This run uses the IHP SG13G2 PDK with a modified .lib file. The gates' delay, capacitance and power values were changed, so the results differ from those of the original IHP SG13G2. The other PDK files (.lef, .gds, wire RC) are unchanged.

File: config.mk
export PLATFORM = ihp-sg13g2
export DESIGN_NAME = mem_req_ctrl
export DESIGN_NICKNAME = d
export VERILOG_FILES = /design/src/rtl/mem_req_pkg.sv /design/src/rtl/mem_req_fifo.sv /design/src/rtl/mem_req_ctrl.sv
export SDC_FILE = /design/constraint.sdc
export NUM_CORES = 1
export LEC_CHECK = 0
export BUFFER_PORTS_ARGS = -buffer_cell sg13g2_buf_2
export CELL_PAD_IN_SITES_DETAIL_PLACEMENT = 1
export CELL_PAD_IN_SITES_GLOBAL_PLACEMENT = 1
export CORE_MARGIN = 18
export CORE_UTILIZATION = 40
export DETAILED_ROUTE_END_ITERATION = 6
export GPL_TIMING_DRIVEN = 0
export HOLD_SLACK_MARGIN = 0.12
export LIB_FILES = /design/modified/sg13g2_stdcell_typ_1p20V_25C.lib
export PLACE_DENSITY = 0.76
export RECOVER_POWER = 25
export SYNTH_ARGS = -nofsm -noshare
export SYNTH_HDL_FRONTEND = slang
export SYNTH_SLANG_ARGS = --single-unit
File: constraint.sdc
create_clock -name clk -period 2.2 [get_ports clk]
set_input_delay 0.66 -clock clk [delete_from_list [all_inputs] [get_ports clk]]
set_output_delay 0.66 -clock clk [all_outputs]
set_load 0.005 [all_outputs]
File: src/rtl/mem_req_pkg.sv
// -----------------------------------------------------------------------------
// mem_req_pkg
// Shared types and default widths for the scratch-memory request sequencer.
//   state_t   : sequencer FSM states (3-bit encoding)
//   mem_req_t : request layout {we, addr, wdata} at the default widths
//   req_width : packed request width for arbitrary address/data widths
// -----------------------------------------------------------------------------
package mem_req_pkg;

    localparam int ADDR_W_DEF     = 2;
    localparam int DATA_W_DEF     = 8;
    localparam int FIFO_DEPTH_DEF = 2;

    typedef enum logic [2:0] {
        IDLE  = 3'd0,
        WRITE = 3'd1,
        READ  = 3'd2,
        CAPT  = 3'd3,
        RESP  = 3'd4
    } state_t;

    // Packed as {we, addr, wdata}; the top level uses the same bit order
    // for any parameterisation, so this struct documents the layout.
    typedef struct packed {
        logic                  we;
        logic [ADDR_W_DEF-1:0] addr;
        logic [DATA_W_DEF-1:0] wdata;
    } mem_req_t;

    function automatic int req_width(input int addr_w, input int data_w);
        return 1 + addr_w + data_w;
    endfunction

endpackage

File: src/rtl/mem_req_fifo.sv
// -----------------------------------------------------------------------------
// mem_req_fifo
// Small in-order request buffer with wrap-around pointers and an occupancy
// counter. DEPTH must be a power of two so the pointers wrap naturally.
//   clk, rst_n : clock, asynchronous active-low reset
//   push_i     : write wdata_i (ignored when full)
//   pop_i      : drop the head entry (ignored when empty)
//   wdata_i    : entry to push
//   rdata_o    : current head entry (valid when !empty_o)
//   full_o     : occupancy == DEPTH
//   empty_o    : occupancy == 0
// -----------------------------------------------------------------------------
module mem_req_fifo #(
    parameter int DEPTH = 2,
    parameter int WIDTH = 11
) (
    input  logic             clk,
    input  logic             rst_n,
    input  logic             push_i,
    input  logic             pop_i,
    input  logic [WIDTH-1:0] wdata_i,
    output logic [WIDTH-1:0] rdata_o,
    output logic             full_o,
    output logic             empty_o
);

    localparam int PTR_W = (DEPTH > 1) ? $clog2(DEPTH) : 1;
    localparam int CNT_W = $clog2(DEPTH + 1);

    logic [WIDTH-1:0] mem_q [DEPTH];
    logic [PTR_W-1:0] wr_ptr_q, wr_ptr_d;
    logic [PTR_W-1:0] rd_ptr_q, rd_ptr_d;
    logic [CNT_W-1:0] cnt_q, cnt_d;
    logic             do_push;
    logic             do_pop;

    assign full_o  = (cnt_q == CNT_W'(DEPTH));
    assign empty_o = (cnt_q == '0);

    // A push while full is dropped even if a pop happens in the same cycle;
    // the producer only sees ready from the registered count.
    assign do_push = push_i && !full_o;
    assign do_pop  = pop_i && !empty_o;

    assign rdata_o = mem_q[rd_ptr_q];

    always_comb begin
        wr_ptr_d = wr_ptr_q;
        rd_ptr_d = rd_ptr_q;
        cnt_d    = cnt_q;
        if (do_push) begin
            wr_ptr_d = wr_ptr_q + PTR_W'(1);
        end
        if (do_pop) begin
            rd_ptr_d = rd_ptr_q + PTR_W'(1);
        end
        case ({do_push, do_pop})
            2'b10:   cnt_d = cnt_q + CNT_W'(1);
            2'b01:   cnt_d = cnt_q - CNT_W'(1);
            default: cnt_d = cnt_q;
        endcase
    end

    always_ff @(posedge clk or negedge rst_n) begin
        if (!rst_n) begin
            wr_ptr_q <= '0;
            rd_ptr_q <= '0;
            cnt_q    <= '0;
        end else begin
            wr_ptr_q <= wr_ptr_d;
            rd_ptr_q <= rd_ptr_d;
            cnt_q    <= cnt_d;
        end
    end

    // Storage needs no reset: entries are only read when counted as valid.
    always_ff @(posedge clk) begin
        if (do_push) begin
            mem_q[wr_ptr_q] <= wdata_i;
        end
    end

endmodule

File: src/rtl/mem_req_ctrl.sv
// -----------------------------------------------------------------------------
// mem_req_ctrl
// Request sequencer in front of a small synchronous scratch memory. Requests
// are buffered in order, issued to the memory from registered pins (one
// strobe at a time) and read data is returned over a valid/ready handshake.
//   clk, rst_n        : clock, asynchronous active-low reset
//   req_valid/ready   : request handshake; req_ready = FIFO not full
//   req_we/addr/wdata : request payload (wdata ignored for reads)
//   rsp_valid/ready   : read-response handshake
//   rsp_rdata         : captured read data, held while stalled
//   mem_addr          : registered memory address
//   mem_write_en      : registered write strobe (one cycle per write)
//   mem_read_en       : registered read strobe (one cycle per read)
//   mem_write_in      : registered write data
//   mem_read_out      : memory read data, valid the cycle after mem_read_en
//   busy              : FIFO non-empty or FSM not IDLE
// -----------------------------------------------------------------------------
module mem_req_ctrl
    import mem_req_pkg::*;
#(
    parameter int ADDR_W     = ADDR_W_DEF,
    parameter int DATA_W     = DATA_W_DEF,
    parameter int FIFO_DEPTH = FIFO_DEPTH_DEF
) (
    input  logic              clk,
    input  logic              rst_n,
    input  logic              req_valid,
    output logic              req_ready,
    input  logic              req_we,
    input  logic [ADDR_W-1:0] req_addr,
    input  logic [DATA_W-1:0] req_wdata,
    output logic              rsp_valid,
    output logic [DATA_W-1:0] rsp_rdata,
    input  logic              rsp_ready,
    output logic [ADDR_W-1:0] mem_addr,
    output logic              mem_write_en,
    output logic              mem_read_en,
    output logic [DATA_W-1:0] mem_write_in,
    input  logic [DATA_W-1:0] mem_read_out,
    output logic              busy
);

    localparam int REQ_W = req_width(ADDR_W, DATA_W);

    state_t            state_q, state_d;
    logic [ADDR_W-1:0] mem_addr_q, mem_addr_d;
    logic              mem_we_q, mem_we_d;
    logic              mem_re_q, mem_re_d;
    logic [DATA_W-1:0] mem_wdata_q, mem_wdata_d;
    logic [DATA_W-1:0] rsp_rdata_q, rsp_rdata_d;

    logic              fifo_push;
    logic              fifo_pop;
    logic              fifo_full;
    logic              fifo_empty;
    logic [REQ_W-1:0]  fifo_wdata;
    logic [REQ_W-1:0]  fifo_head;

    logic              head_we;
    logic [ADDR_W-1:0] head_addr;
    logic [DATA_W-1:0] head_wdata;

    assign req_ready  = !fifo_full;
    assign fifo_push  = req_valid && req_ready;
    assign fifo_wdata = {req_we, req_addr, req_wdata};

    assign head_we    = fifo_head[REQ_W-1];
    assign head_addr  = fifo_head[DATA_W +: ADDR_W];
    assign head_wdata = fifo_head[DATA_W-1:0];

    mem_req_fifo #(
        .DEPTH (FIFO_DEPTH),
        .WIDTH (REQ_W)
    ) u_fifo (
        .clk     (clk),
        .rst_n   (rst_n),
        .push_i  (fifo_push),
        .pop_i   (fifo_pop),
        .wdata_i (fifo_wdata),
        .rdata_o (fifo_head),
        .full_o  (fifo_full),
        .empty_o (fifo_empty)
    );

    // Strobes are computed here for the state being entered and registered,
    // so each is high exactly while the FSM sits in WRITE or READ.
    always_comb begin
        state_d     = state_q;
        fifo_pop    = 1'b0;
        mem_addr_d  = mem_addr_q;
        mem_we_d    = 1'b0;
        mem_re_d    = 1'b0;
        mem_wdata_d = mem_wdata_q;
        rsp_rdata_d = rsp_rdata_q;
        case (state_q)
            IDLE: begin
                if (!fifo_empty) begin
                    fifo_pop   = 1'b1;
                    mem_addr_d = head_addr;
                    if (head_we) begin
                        mem_wdata_d = head_wdata;
                        mem_we_d    = 1'b1;
                        state_d     = WRITE;
                    end else begin
                        mem_re_d = 1'b1;
                        state_d  = READ;
                    end
                end
            end
            WRITE: state_d = IDLE;
            READ:  state_d = CAPT;
            CAPT: begin
                // Memory data is valid the cycle after the read strobe.
                rsp_rdata_d = mem_read_out;
                state_d     = RESP;
            end
            RESP: begin
                if (rsp_ready) begin
                    state_d = IDLE;
                end
            end
            default: state_d = IDLE;
        endcase
    end

    always_ff @(posedge clk or negedge rst_n) begin
        if (!rst_n) begin
            state_q     <= IDLE;
            mem_addr_q  <= '0;
            mem_we_q    <= 1'b0;
            mem_re_q    <= 1'b0;
            mem_wdata_q <= '0;
            rsp_rdata_q <= '0;
        end else begin
            state_q     <= state_d;
            mem_addr_q  <= mem_addr_d;
            mem_we_q    <= mem_we_d;
            mem_re_q    <= mem_re_d;
            mem_wdata_q <= mem_wdata_d;
            rsp_rdata_q <= rsp_rdata_d;
        end
    end

    assign mem_addr     = mem_addr_q;
    assign mem_write_en = mem_we_q;
    assign mem_read_en  = mem_re_q;
    assign mem_write_in = mem_wdata_q;
    assign rsp_rdata    = rsp_rdata_q;
    assign rsp_valid    = (state_q == RESP);
    assign busy         = !fifo_empty || (state_q != IDLE);

endmodule

File: ihp-sg13g2_excerpts/config.mk
# From ihp-sg13g2/config.mk (excerpt)
# A value set with ?= is a default, which the design's own settings replace.
export DONT_USE_CELLS += \
sg13g2_lgcp_1 \
sg13g2_sighold \
sg13g2_slgcp_1 \
sg13g2_dfrbp_2
export IO_PLACER_V ?= Metal2
export IO_PLACER_H ?= Metal3
export MIN_ROUTING_LAYER    ?= Metal2
export MAX_ROUTING_LAYER    ?= Metal5
File: ihp-sg13g2_excerpts/tech.lef
# From ihp-sg13g2/lef/sg13g2_tech.lef (excerpt)
LAYER Metal1
  TYPE ROUTING ;
  DIRECTION HORIZONTAL ;
  PITCH 0.42 ;
  WIDTH 0.16 ;
END Metal1
LAYER Metal2
  TYPE ROUTING ;
  DIRECTION VERTICAL ;
  PITCH 0.48 ;
  WIDTH 0.20 ;
END Metal2
LAYER Metal3
  TYPE ROUTING ;
  DIRECTION HORIZONTAL ;
  PITCH 0.42 ;
  WIDTH 0.20 ;
END Metal3
LAYER Metal4
  TYPE ROUTING ;
  DIRECTION VERTICAL ;
  PITCH 0.48 ;
  WIDTH 0.20 ;
END Metal4
LAYER Metal5
  TYPE ROUTING ;
  DIRECTION HORIZONTAL ;
  PITCH 0.42 ;
  WIDTH 0.20 ;
END Metal5
# From ihp-sg13g2/lef/sg13g2_stdcell.lef (excerpt)
SITE CoreSite
  CLASS CORE ;
  SIZE 0.48 BY 3.78 ;
END CoreSite
File: ihp-sg13g2_excerpts/setRC.tcl
# From ihp-sg13g2/setRC.tcl (excerpt)
# Resistance in kohm and capacitance in pF, per um of wire. Final timing uses extracted values instead.
set_layer_rc -layer Metal2 -resistance 2.53519E-03 -capacitance 1.69121E-04
set_layer_rc -layer Metal3 -resistance 1.54329E-03 -capacitance 1.82832E-04
set_layer_rc -layer Metal4 -resistance 6.31424E-04 -capacitance 1.66454E-04
set_layer_rc -layer Metal5 -resistance 6.84051E-04 -capacitance 8.57431E-05
set_wire_rc -signal -resistance 2.07259E-03 -capacitance 1.73072E-04
set_wire_rc -clock -resistance 2.48603E-03 -capacitance 1.44812E-04
File: ihp-sg13g2_excerpts/modified/cells.lib
/* Modified .lib (not the original IHP SG13G2 values) */
/* An excerpt, not the whole library; the values are the modified ones that the flow read. It holds,
   for a selection of cell families, the type with the most instances after synthesis of run 1. It
   also covers part of the worst setup path after layout of run 1. Delay tables are given for some
   arcs of that path, cut to the rows and columns near its slews and loads. The other tables are
   samples, cut to their first index points. Other cells, attributes and tables are omitted. */
/* /design/modified/sg13g2_stdcell_typ_1p20V_25C.lib (modified) */
library (sg13g2_stdcell_typ_1p20V_25C) {
  delay_model : table_lookup;
  capacitive_load_unit (1,pf);
  leakage_power_unit : "1pW";
  time_unit : "1ns";
  voltage_unit : "1V";
  nom_voltage : 1.2;
  power_lut_template (POWER_7x7ds1) {
    variable_1 : input_transition_time;
    variable_2 : total_output_net_capacitance;
  }
  lu_table_template (TIMING_DELAY_7x7ds1) {
    variable_1 : input_net_transition;
    variable_2 : total_output_net_capacitance;
  }
  power_lut_template (passive_POWER_7x1ds1) {
    variable_1 : input_transition_time;
  }
  cell (sg13g2_a21oi_1) {
    area : 9.072;
    cell_leakage_power : 62.9624;
    pin (Y) {
      direction : "output";
      function : "!((A1*A2)+B1)";
      max_capacitance : 0.3;
      timing () {
        related_pin : "A1";
        timing_sense : negative_unate;
        timing_type : combinational;
        cell_rise (TIMING_DELAY_7x7ds1) {
          index_1 ("0.0186, 0.0966");
          index_2 ("0.001, 0.0234");
          values ( \
            "0.0478484, 0.182277", \
            "0.0741008, 0.215385" \
          );
        }
      }
      internal_power () {
        related_pin : "B1";
        rise_power (POWER_7x7ds1) {
          index_1 ("0.0186, 0.0966");
          index_2 ("0.001, 0.0234");
          values ( \
            "0.00171973, 0.00206285", \
            "0.00167415, 0.00187201" \
          );
        }
      }
    }
    pin (A1) {
      direction : "input";
      capacitance : 0.00289336;
      rise_capacitance : 0.00286648;
      fall_capacitance : 0.00292024;
    }
    pin (A2) {
      direction : "input";
      capacitance : 0.00292751;
      rise_capacitance : 0.00297199;
      fall_capacitance : 0.00288303;
    }
    pin (B1) {
      direction : "input";
      capacitance : 0.00276316;
      rise_capacitance : 0.00283085;
      fall_capacitance : 0.00269548;
    }
  }
  cell (sg13g2_buf_1) {
    area : 7.2576;
    cell_leakage_power : 70.6029;
    pin (X) {
      direction : "output";
      function : "A";
      max_capacitance : 0.3;
    }
    pin (A) {
      direction : "input";
      capacitance : 0.00228602;
      rise_capacitance : 0.00231566;
      fall_capacitance : 0.00225639;
    }
  }
  cell (sg13g2_buf_2) {
    area : 9.072;
    pin (X) {
      direction : "output";
      function : "A";
      max_capacitance : 0.6;
      timing () {
        related_pin : "A";
        timing_sense : positive_unate;
        timing_type : combinational;
        cell_fall (TIMING_DELAY_7x7ds1) {
          index_1 ("0.0186, 0.0966");
          index_2 ("0.001, 0.0468");
          values ( \
            "0.0488382, 0.0980544", \
            "0.077863, 0.128119" \
          );
        }
      }
    }
    pin (A) {
      direction : "input";
      capacitance : 0.00264545;
      rise_capacitance : 0.00268963;
      fall_capacitance : 0.00260128;
    }
  }
  cell (sg13g2_dfrbpq_1) {
    area : 48.9888;
    cell_leakage_power : 306.31;
    pin (Q) {
      direction : "output";
      function : "IQ";
      max_capacitance : 0.3;
      timing () {
        related_pin : "CLK";
        timing_sense : non_unate;
        timing_type : rising_edge;
        cell_fall (TIMING_DELAY_7x7ds1) {
          index_1 ("0.0186, 0.0966, 0.174");
          index_2 ("0.001, 0.0234, 0.039");
          values ( \
            "0.132685, 0.179841, 0.209609", \
            "0.165029, 0.212294, 0.242179", \
            "0.186772, 0.234012, 0.263864" \
          );
        }
      }
    }
    pin (CLK) {
      direction : "input";
      capacitance : 0.00232653;
      rise_capacitance : 0.00249425;
      fall_capacitance : 0.00213085;
      internal_power () {
        rise_power (passive_POWER_7x1ds1) {
          index_1 ("0.0186, 0.0966");
          values ( \
            "0.00938978, 0.00906142" \
          );
        }
      }
    }
    pin (D) {
      direction : "input";
      capacitance : 0.00119248;
      rise_capacitance : 0.00118401;
      fall_capacitance : 0.00120096;
    }
    pin (RESET_B) {
      direction : "input";
      capacitance : 0.00427279;
      rise_capacitance : 0.00428114;
      fall_capacitance : 0.00426584;
    }
    ff (IQ,IQN) {
      clear : "RESET_B'";
      clocked_on : "CLK";
      next_state : "D";
    }
  }
  cell (sg13g2_inv_1) {
    area : 5.4432;
    cell_leakage_power : 50.4026;
    pin (Y) {
      direction : "output";
      function : "!(A)";
      max_capacitance : 0.3;
      timing () {
        related_pin : "A";
        timing_sense : negative_unate;
        timing_type : combinational;
        cell_rise (TIMING_DELAY_7x7ds1) {
          index_1 ("0.0186, 0.0966, 0.174");
          index_2 ("0.001, 0.0234, 0.039");
          values ( \
            "0.0176856, 0.0730113, 0.110198", \
            "0.0342567, 0.109546, 0.148214", \
            "0.042535, 0.138486, 0.181664" \
          );
        }
      }
    }
    pin (A) {
      direction : "input";
      capacitance : 0.00352696;
      rise_capacitance : 0.00359062;
      fall_capacitance : 0.00346332;
    }
  }
  cell (sg13g2_mux2_1) {
    area : 18.144;
    cell_leakage_power : 145.34;
    pin (X) {
      direction : "output";
      function : "(!S*A0)+(S*A1)";
      max_capacitance : 0.3;
      timing () {
        related_pin : "A0";
        timing_sense : positive_unate;
        timing_type : combinational;
        cell_rise (TIMING_DELAY_7x7ds1) {
          index_1 ("0.0186, 0.0966");
          index_2 ("0.001, 0.0234, 0.039");
          values ( \
            "0.0769849, 0.1458, 0.189055", \
            "0.111591, 0.18073, 0.22408" \
          );
        }
      }
      internal_power () {
        related_pin : "S";
        rise_power (POWER_7x7ds1) {
          index_1 ("0.0186, 0.0966, 0.174");
          index_2 ("0.001, 0.0234, 0.039");
          values ( \
            "0.0058999, 0.00614729, 0.00616517", \
            "0.00584053, 0.00607537, 0.00611333", \
            "0.00582025, 0.00600907, 0.00604911" \
          );
        }
      }
    }
    pin (A0) {
      direction : "input";
      capacitance : 0.00228005;
      rise_capacitance : 0.00231487;
      fall_capacitance : 0.00224523;
    }
    pin (A1) {
      direction : "input";
      capacitance : 0.00236538;
      rise_capacitance : 0.00240006;
      fall_capacitance : 0.0023307;
    }
    pin (S) {
      direction : "input";
      capacitance : 0.00414125;
      rise_capacitance : 0.0041792;
      fall_capacitance : 0.0041033;
    }
  }
  cell (sg13g2_nand2_1) {
    area : 7.2576;
    cell_leakage_power : 40.6228;
    pin (Y) {
      direction : "output";
      function : "!(A*B)";
      max_capacitance : 0.3;
      timing () {
        related_pin : "B";
        timing_sense : negative_unate;
        timing_type : combinational;
        cell_fall (TIMING_DELAY_7x7ds1) {
          index_1 ("0.0966, 0.174, 0.3294");
          index_2 ("0.001, 0.0234");
          values ( \
            "0.0477555, 0.132048", \
            "0.059177, 0.157087", \
            "0.0738665, 0.198069" \
          );
        }
      }
    }
    pin (A) {
      direction : "input";
      capacitance : 0.00300137;
      rise_capacitance : 0.00304475;
      fall_capacitance : 0.00295799;
    }
    pin (B) {
      direction : "input";
      capacitance : 0.00309724;
      rise_capacitance : 0.00321987;
      fall_capacitance : 0.00297461;
    }
  }
  cell (sg13g2_nor2b_1) {
    area : 9.072;
    cell_leakage_power : 56.0109;
    pin (Y) {
      direction : "output";
      function : "!(A+!B_N)";
      max_capacitance : 0.3;
    }
    pin (A) {
      direction : "input";
      capacitance : 0.00301118;
      rise_capacitance : 0.0030873;
      fall_capacitance : 0.00293507;
    }
    pin (B_N) {
      direction : "input";
      capacitance : 0.00233391;
      rise_capacitance : 0.00236501;
      fall_capacitance : 0.00230281;
    }
  }
  cell (sg13g2_nor3_2) {
    area : 16.3296;
    pin (Y) {
      direction : "output";
      function : "!(A+B+C)";
      max_capacitance : 0.6;
      timing () {
        related_pin : "A";
        timing_sense : negative_unate;
        timing_type : combinational;
        cell_rise (TIMING_DELAY_7x7ds1) {
          index_1 ("0.0186, 0.0966, 0.174");
          index_2 ("0.001, 0.0468");
          values ( \
            "0.0837845, 0.329416", \
            "0.113868, 0.362245", \
            "0.13173, 0.38833" \
          );
        }
      }
    }
    pin (A) {
      direction : "input";
      capacitance : 0.00593248;
      rise_capacitance : 0.00586473;
      fall_capacitance : 0.00600023;
    }
    pin (B) {
      direction : "input";
      capacitance : 0.00592435;
      rise_capacitance : 0.00592265;
      fall_capacitance : 0.00592604;
    }
    pin (C) {
      direction : "input";
      capacitance : 0.00573901;
      rise_capacitance : 0.00591544;
      fall_capacitance : 0.00556256;
    }
  }
  cell (sg13g2_o21ai_1) {
    area : 9.072;
    cell_leakage_power : 64.5864;
    pin (Y) {
      direction : "output";
      function : "!((A1+A2)*B1)";
      max_capacitance : 0.3;
      timing () {
        related_pin : "A1";
        timing_sense : negative_unate;
        timing_type : combinational;
        cell_rise (TIMING_DELAY_7x7ds1) {
          index_1 ("0.0186, 0.0966, 0.174");
          index_2 ("0.001, 0.0234");
          values ( \
            "0.0594889, 0.199028", \
            "0.08486, 0.227868", \
            "0.101357, 0.252551" \
          );
        }
      }
    }
    pin (A1) {
      direction : "input";
      capacitance : 0.00296696;
      rise_capacitance : 0.00304848;
      fall_capacitance : 0.00288545;
    }
    pin (A2) {
      direction : "input";
      capacitance : 0.00293973;
      rise_capacitance : 0.00310424;
      fall_capacitance : 0.00277522;
    }
    pin (B1) {
      direction : "input";
      capacitance : 0.00282447;
      rise_capacitance : 0.00290367;
      fall_capacitance : 0.00274528;
    }
  }
  cell (sg13g2_or2_1) {
    area : 9.072;
    cell_leakage_power : 90.767;
    pin (X) {
      direction : "output";
      function : "(A+B)";
      max_capacitance : 0.3;
      timing () {
        related_pin : "A";
        timing_sense : positive_unate;
        timing_type : combinational;
        cell_rise (TIMING_DELAY_7x7ds1) {
          index_1 ("0.0186, 0.0966, 0.174");
          index_2 ("0.001, 0.0234, 0.039");
          values ( \
            "0.0845501, 0.183511, 0.248661", \
            "0.140296, 0.240042, 0.305271", \
            "0.176245, 0.277296, 0.342464" \
          );
        }
      }
    }
    pin (A) {
      direction : "input";
      capacitance : 0.00241938;
      rise_capacitance : 0.00241011;
      fall_capacitance : 0.00242863;
    }
    pin (B) {
      direction : "input";
      capacitance : 0.00225118;
      rise_capacitance : 0.00230198;
      fall_capacitance : 0.00220036;
    }
  }
  cell (sg13g2_tiehi) {
    area : 7.2576;
    cell_leakage_power : 25.5491;
    pin (L_HI) {
      direction : "output";
      function : "1";
    }
  }
  cell (sg13g2_xnor2_1) {
    area : 14.5152;
    cell_leakage_power : 93.4882;
    pin (Y) {
      direction : "output";
      function : "!(A^B)";
      max_capacitance : 0.3;
      timing () {
        related_pin : "A";
        timing_sense : non_unate;
        timing_type : combinational;
        cell_rise (TIMING_DELAY_7x7ds1) {
          index_1 ("0.0186, 0.0966, 0.174");
          index_2 ("0.001, 0.0234");
          values ( \
            "0.0446048, 0.15286", \
            "0.067189, 0.179238", \
            "0.0812187, 0.202021" \
          );
        }
      }
    }
    pin (A) {
      direction : "input";
      capacitance : 0.00635262;
      rise_capacitance : 0.00639013;
      fall_capacitance : 0.00631512;
    }
    pin (B) {
      direction : "input";
      capacitance : 0.00574979;
      rise_capacitance : 0.00577386;
      fall_capacitance : 0.00572572;
    }
  }
}
Results with the modified .lib:
### Cells and area after synthesis of run 1, for the excerpt's cell types

Cells by type:

| cell | number | total area (um^2) |
|---|---|---|
| dfrbpq_1 | 49 | 2,400.5 |
| mux2_1 | 31 | 562.5 |
| a21oi_1 | 12 | 108.9 |
| nand2_1 | 12 | 87.1 |
| o21ai_1 | 11 | 99.8 |
| nor2b_1 | 10 | 90.7 |
| xnor2_1 | 4 | 58.1 |
| buf_1 | 3 | 21.8 |
| inv_1 | 2 | 10.9 |
| nor3_2 | 1 | 16.3 |
| buf_2 | 1 | 9.1 |
| or2_1 | 1 | 9.1 |
| tiehi | 1 | 7.3 |
| types not in the excerpt (9) | 21 | 241.3 |
| all cells | 159 | 3,723.1 |

### Cell delays on the worst setup path of the routed design of run 1

Extracted parasitics: loads include the wires, and delays are computed at the effective capacitance, not at the whole load.

| launch | value |
|---|---|
| path type | register to output |
| launch clock arrival | 0.1767 ns |

Arc by arc:

| cell | timing arc | edges | input wire delay (ns) | slew at the input (ns) | fanout | output load (pF) | arc delay (ns) |
|---|---|---|---|---|---|---|---|
| dfrbpq_1 | CLK to Q | rise to fall | 0.0000 | 0.0368 | 5 | 0.0257 | 0.1915 |
| nor3_2 | A to Y | fall to rise | 0.0004 | 0.0727 | 5 | 0.0236 | 0.2270 |
| nand2_1 | B to Y | rise to fall | 0.0001 | 0.2158 | 1 | 0.0042 | 0.0783 |
| buf_2 | A to X | fall to fall | 0.0000 | 0.0468 | 1 | 0.0094 | 0.0684 |

| end of the path | value |
|---|---|
| arrival time | 0.7427 ns |
| required time | 1.5400 ns |
| slack | 0.7973 ns |

Results with the modified .lib:
==> results of run 1 <==
## cell families after synthesis
kind of cell | synth area share
flops | 0.645
buf+inv | 0.0312
other cells | 0.00195
mux | 0.151
xor+xnor | 0.0156
simple gates | 0.0994
compound gates | 0.0560
## state kept, by name (all words and copies together), names as in the netlist
signal and count:
mem_write_in 8, u_fifo.mem_q 22, mem_addr 2, u_fifo.wr_ptr_q 1, mem_write_en 1, u_fifo.rd_ptr_q 1
u_fifo.cnt_q 2, mem_read_en 1, state_q 3, rsp_rdata 8
## routing by layer
layer / wire length (µm) / up-vias / global-route usage
Metal5: 0 / - / 0
Metal4: 71 / 0 / 0
Metal3: 3030 / 5 / 0.0876
Metal2: 3460 / 564 / 0.144
Metal1: - / 740 / -
## worst max-delay path by stage
stage | to | slack, ps | cells past startpoint
final | busy | 800 | 3
after global routing | busy | 710 | 3
after CTS | busy | 770 | 3
after detailed placement | u_fifo.mem_q[0][10] | 740 | 6
after global placement | u_fifo.mem_q[0][2] | 940 | 5
after floorplan | u_fifo.mem_q[0][1] | 1060 | 4
## synth_stat cells, types with 2 or more instances
master	instances	area [µm²]
dfrbpq_1	49	2400
buf_4	2	29.0
a21oi_1	12	109
o21ai_1	11	99.8
nand2_2	2	21.8
xnor2_1	4	58.1
mux2_1	31	562
nand3b_1	2	25.4
nor2_1	5	36.3
inv_1	2	10.9
buf_1	3	21.8
nand2b_1	3	27.2
nor2b_1	10	90.7
nor3_1	2	18.1
nand2_1	12	87.1
nand3_1	3	27.2
## cell type report
class	instances	area [µm²]
buffer	7	105
clock buffer	16	181
fill	596	4540
inverter	2	10.9
multi-input combinational	100	1200
sequential	49	2400
tie	22	160
timing repair buffer	55	477
## power by group through the flow
| stage | Sequential [mW] | Combinational [mW] | Clock, mW |
|---|---|---|---|
| finish | 1.68 | 0.766 | 0.362 |
| global route | 1.72 | 0.876 | 0.413 |
| CTS | 1.69 | 0.791 | 0.374 |
| detailed placement | 1.70 | 0.787 | 0 |
| global placement | 1.69 | 0.735 | 0 |
| floorplan | 1.66 | 0.485 | 0 |
## stage by stage
step	hold WS (ps)	power, mW	instances
6_report	238	2.81	251
5_1_grt	252	3.01	251
4_1_cts	240	2.85	251
3_5_place_dp	231	2.49	235
3_3_place_gp	227	2.42	225
2_1_floorplan	226	2.14	180
## worst max-delay path, cell delays in order, from the launching register on
cell and delay [ps]:
dfrbpq_1 190, nor3_2 230, nand2_1 80, buf_2 70
==> out/qor.yml, run 1 <==
floorplanning:
  die_h_um: 132
  num_rows: 25
  nWellTaps: 0
  start_util: 0.410
  dieArea_um2: 17500
  die_x_um: 132
  ios: 46
  core_um2: 9070
min_path:
  hold_end: "mem_addr[1]"
  hp-class: "reg -> reg"
  min_from: "mem_addr[1]"
  holdPathStages: 2
synthesis:
  synth_area_um2: 3720
  ys_seq_area_frac: 0.645
  ys_seq_elements: 49
  yosysWarnings: 1
  synth-main-ff-cell: "dfrbpq_1"
  synth_cells: 159
  synth.distinct_cells: 22
  avgSynthCellArea_um2: 23.4
run:
  cap_violations: 0
timing:
  finalSetupTns_ps: 0
  slew_viol_final: 0
  fin_ws_ps: 797
  fmax_mhz: 713
  fanout_violations: 0
  hold_viol: 0
  fin_skew_ps: 4.08
  finalSetupViolations: 0
  period_needed_ps: 1400
  rsz0062_at_grt: "no"
  worst_pin_slew_ps: 216
  slew_headroom: 0.914
  period_share: 0.638
grt:
  grt_start_max_net_pins: 9
  overflow: 0
  grt_usage: 0.0560
  grt_first_pass_wirelength_um: 10300
  antenna_found_initial: 0
  grt_pass1_vias: 1438
placement:
  place_ws_ps: 735
  gp_congestion: 0.485
  portBuffers: 45
  dp_hpwl_um: 5180
  placed_area_um2: 4360
power:
  power_density_nw_per_um2: 620
  p_int_mw: 2.11
  p_leak_nw: 134
  seqPwrFrac: 0.598
  p_sw_mw: 0.700
  vdd_drop_max_mv: 3.51
  pwr-share-clk: 0.129
  p_sw_frac: 0.249
  pwr-share-comb: 0.273
worst_setup_path:
  path_max_fanout: 5
  worstSetupStartpoint: "state_q[1]"
  endpoint_kind: "output pin"
  start_kind: "flip-flop"
  required_ps: 1540
  critPathArrivalTime_ps: 740
  r2r_start: "u_fifo.cnt_q[0]"
  r2r-end: "u_fifo.mem_q[0][4]"
  r2r_setup_slack_ps: 1090
  criticalPathCategory: "reg -> out"
  r2r_cells: 6
detailed_routing:
  vias_per_cell: 5.22
  firstDrtPassIters: 4
  wl_per_cell_um: 26.2
  vias: 1309
  wl_um: 6570
  drtIter0Drc: 40
  antenna_left: 0
  drc: 0
clocking:
  clock_latency_ps: 180
  clock_sinks: 49
  ctsResizeCount: 0
  htree_levels: 3
  clockRootBuffer: "buf_4"
  cts.path.max_buffers: 2
  numCtsBuffers: 9
  cts_tree: "built"
  ctsHoldBuffers: 0
  clkTransAtPathRegs_ps: 40
  cts_setup_buffers: 0
final_layout:
  final_core_util: 0.499
  fin_nets: 269
  diodes: 0
  final_common_cell: "dfrbpq_1"
  postLayoutCellArea_um2: 4530
  final_cell_mix: "dfrbpq_1 (49), buf_2 (44), mux2_1 (31), buf_1 (22), tiehi (22)"
  area_growth_pct: 21.7
  drive_gt1_frac: 0.235
status:
  status: "complete, no violations"
(Power assumes the default switching activity.)
==> inputs of run 2 (changes only) <==
clock period = 1.4 ns   (was 2.2 ns; I/O delays follow)
Results with the modified .lib:
==> out/qor.yml, run 2 (synthesis results as in run 1) <==
detailed_routing:
  firstDrtPassIters: 4
  antenna_left: 0
  vias: 1307
  wl_um: 6570
  drc: 0
  vias_per_cell: 5.21
  drtIter0Drc: 40
  wl_per_cell_um: 26.2
power:
  vdd_drop_max_mv: 5.51
  p_leak_nw: 135
  power_density_nw_per_um2: 974
  power_mw: 4.42
clocking:
  numCtsBuffers: 9
  ctsResizeCount: 0
  htree_levels: 3
  clockRootBuffer: "buf_4"
  clkTransAtPathRegs_ps: 40
  clock_latency_ps: 180
  cts_tree: "built"
  clock_sinks: 49
  cts_setup_buffers: 0
  ctsHoldBuffers: 0
  cts.path.max_buffers: 2
worst_setup_path:
  crit_chain: "nor3_2 -> nand2_1 -> buf_2"
  endpoint_kind: "output pin"
  r2r_start: "u_fifo.cnt_q[0]"
  cp_top_family: "simple AND/OR/NAND/NOR gates"
  cpPeakStageDelay_ps: 230
  worstSetupStartpoint: "state_q[1]"
  criticalPathCategory: "reg -> out"
  cp_num_cells: 3
  cpMaxStageDelayCell: "nor3_2"
  r2r_cells: 6
  r2r_setup_slack_ps: 300
  path_max_fanout: 5
  required_ps: 980
  start_kind: "flip-flop"
  critPathArrivalTime_ps: 740
  critPathBufInv: 1
floorplanning:
  num_rows: 25
  die_h_um: 132
  nWellTaps: 0
  die_x_um: 132
  core_um2: 9070
  dieArea_um2: 17500
  ios: 46
  start_util: 0.410
run:
  cap_violations: 0
timing:
  fanout_violations: 0
  period_needed_ps: 1160
  period_share: 0.830
  finalSetupViolations: 0
  fin_skew_ps: 4.08
  worst_pin_slew_ps: 216
  hold_slack_ps: 238
  finalSetupTns_ps: 0
  rsz0062_at_grt: "no"
  slew_headroom: 0.914
  slew_viol_final: 0
  hold_viol: 0
  fmax_mhz: 860
final_layout:
  diodes: 0
  final_cell_mix: "dfrbpq_1 (49), buf_2 (45), mux2_1 (31), tiehi (22), buf_1 (21)"
  postLayoutCellArea_um2: 4530
  fin_nets: 269
  final_core_util: 0.500
  area_growth_pct: 21.7
  drive_gt1_frac: 0.239
  n_fill_cell: 595
  regMostFlops: "u_fifo.mem_q"
  final_common_cell: "dfrbpq_1"
  largest_reg_flops: 22
placement:
  portBuffers: 45
  gp_congestion: 0.485
  placed_area_um2: 4360
  dp_hpwl_um: 5180
min_path:
  hp-class: "reg -> reg"
  holdPathStages: 2
  min_from: "mem_addr[1]"
grt:
  grt_first_pass_wirelength_um: 10300
  grt_pass1_vias: 1438
  antenna_found_initial: 0
  overflow: 0
  grt_start_max_net_pins: 9
  grt_usage: 0.0560
status:
  status: "complete, no violations"
==> run 2: layout make-up <==
class,count,area [µm²],area share
multi-input cells,100,1200,0.264
inverters,2,10.9,0.00240
repair buffers,55,479,0.106
plain buffers,7,105,0.0232
tie cells,22,160,0.0352
flip-flops and latches,49,2400,0.530
clock buffers,16,181,0.0400
==> run 2: tightest hold or removal path, stage by stage (launching register included) <==
cell and delay [ps]:
dfrbpq_1 150, nand2_1 30, o21ai_1 30
==> run 2: stage by stage <==
stage	setup slack, ps	instances
2_1_floorplan	500	180
3_3_place_gp	375	225
3_5_place_dp	175	235
4_1_cts	212	251
5_1_grt	151	251
6_report	237	251
==> run 2: final timing paths <==
check | endpoint
min | mem_addr[1]
max in group asynchronous | mem_write_in[3]
min in group asynchronous | u_fifo.cnt_q[0]
min reg2reg | mem_addr[1]
max reg2reg | u_fifo.mem_q[0][4]
max | busy
==> run 2: per-layer routing <==
layer | vias to the layer above | track usage | routed length [µm]
Metal4 | 0 | 0 | 71
Metal2 | 562 | 0.144 | 3470
Metal5 | - | 0 | 0
Metal3 | 5 | 0.0876 | 3030
Metal1 | 740 | - | -
==> run 2: power breakdown <==
part | internal (mW) | switching (mW) | total (mW)
Clock | 0.281 | 0.287 | 0.569
Combinational | 0.626 | 0.578 | 1.20
Sequential | 2.41 | 0.234 | 2.64
Total | 3.32 | 1.10 | 4.42
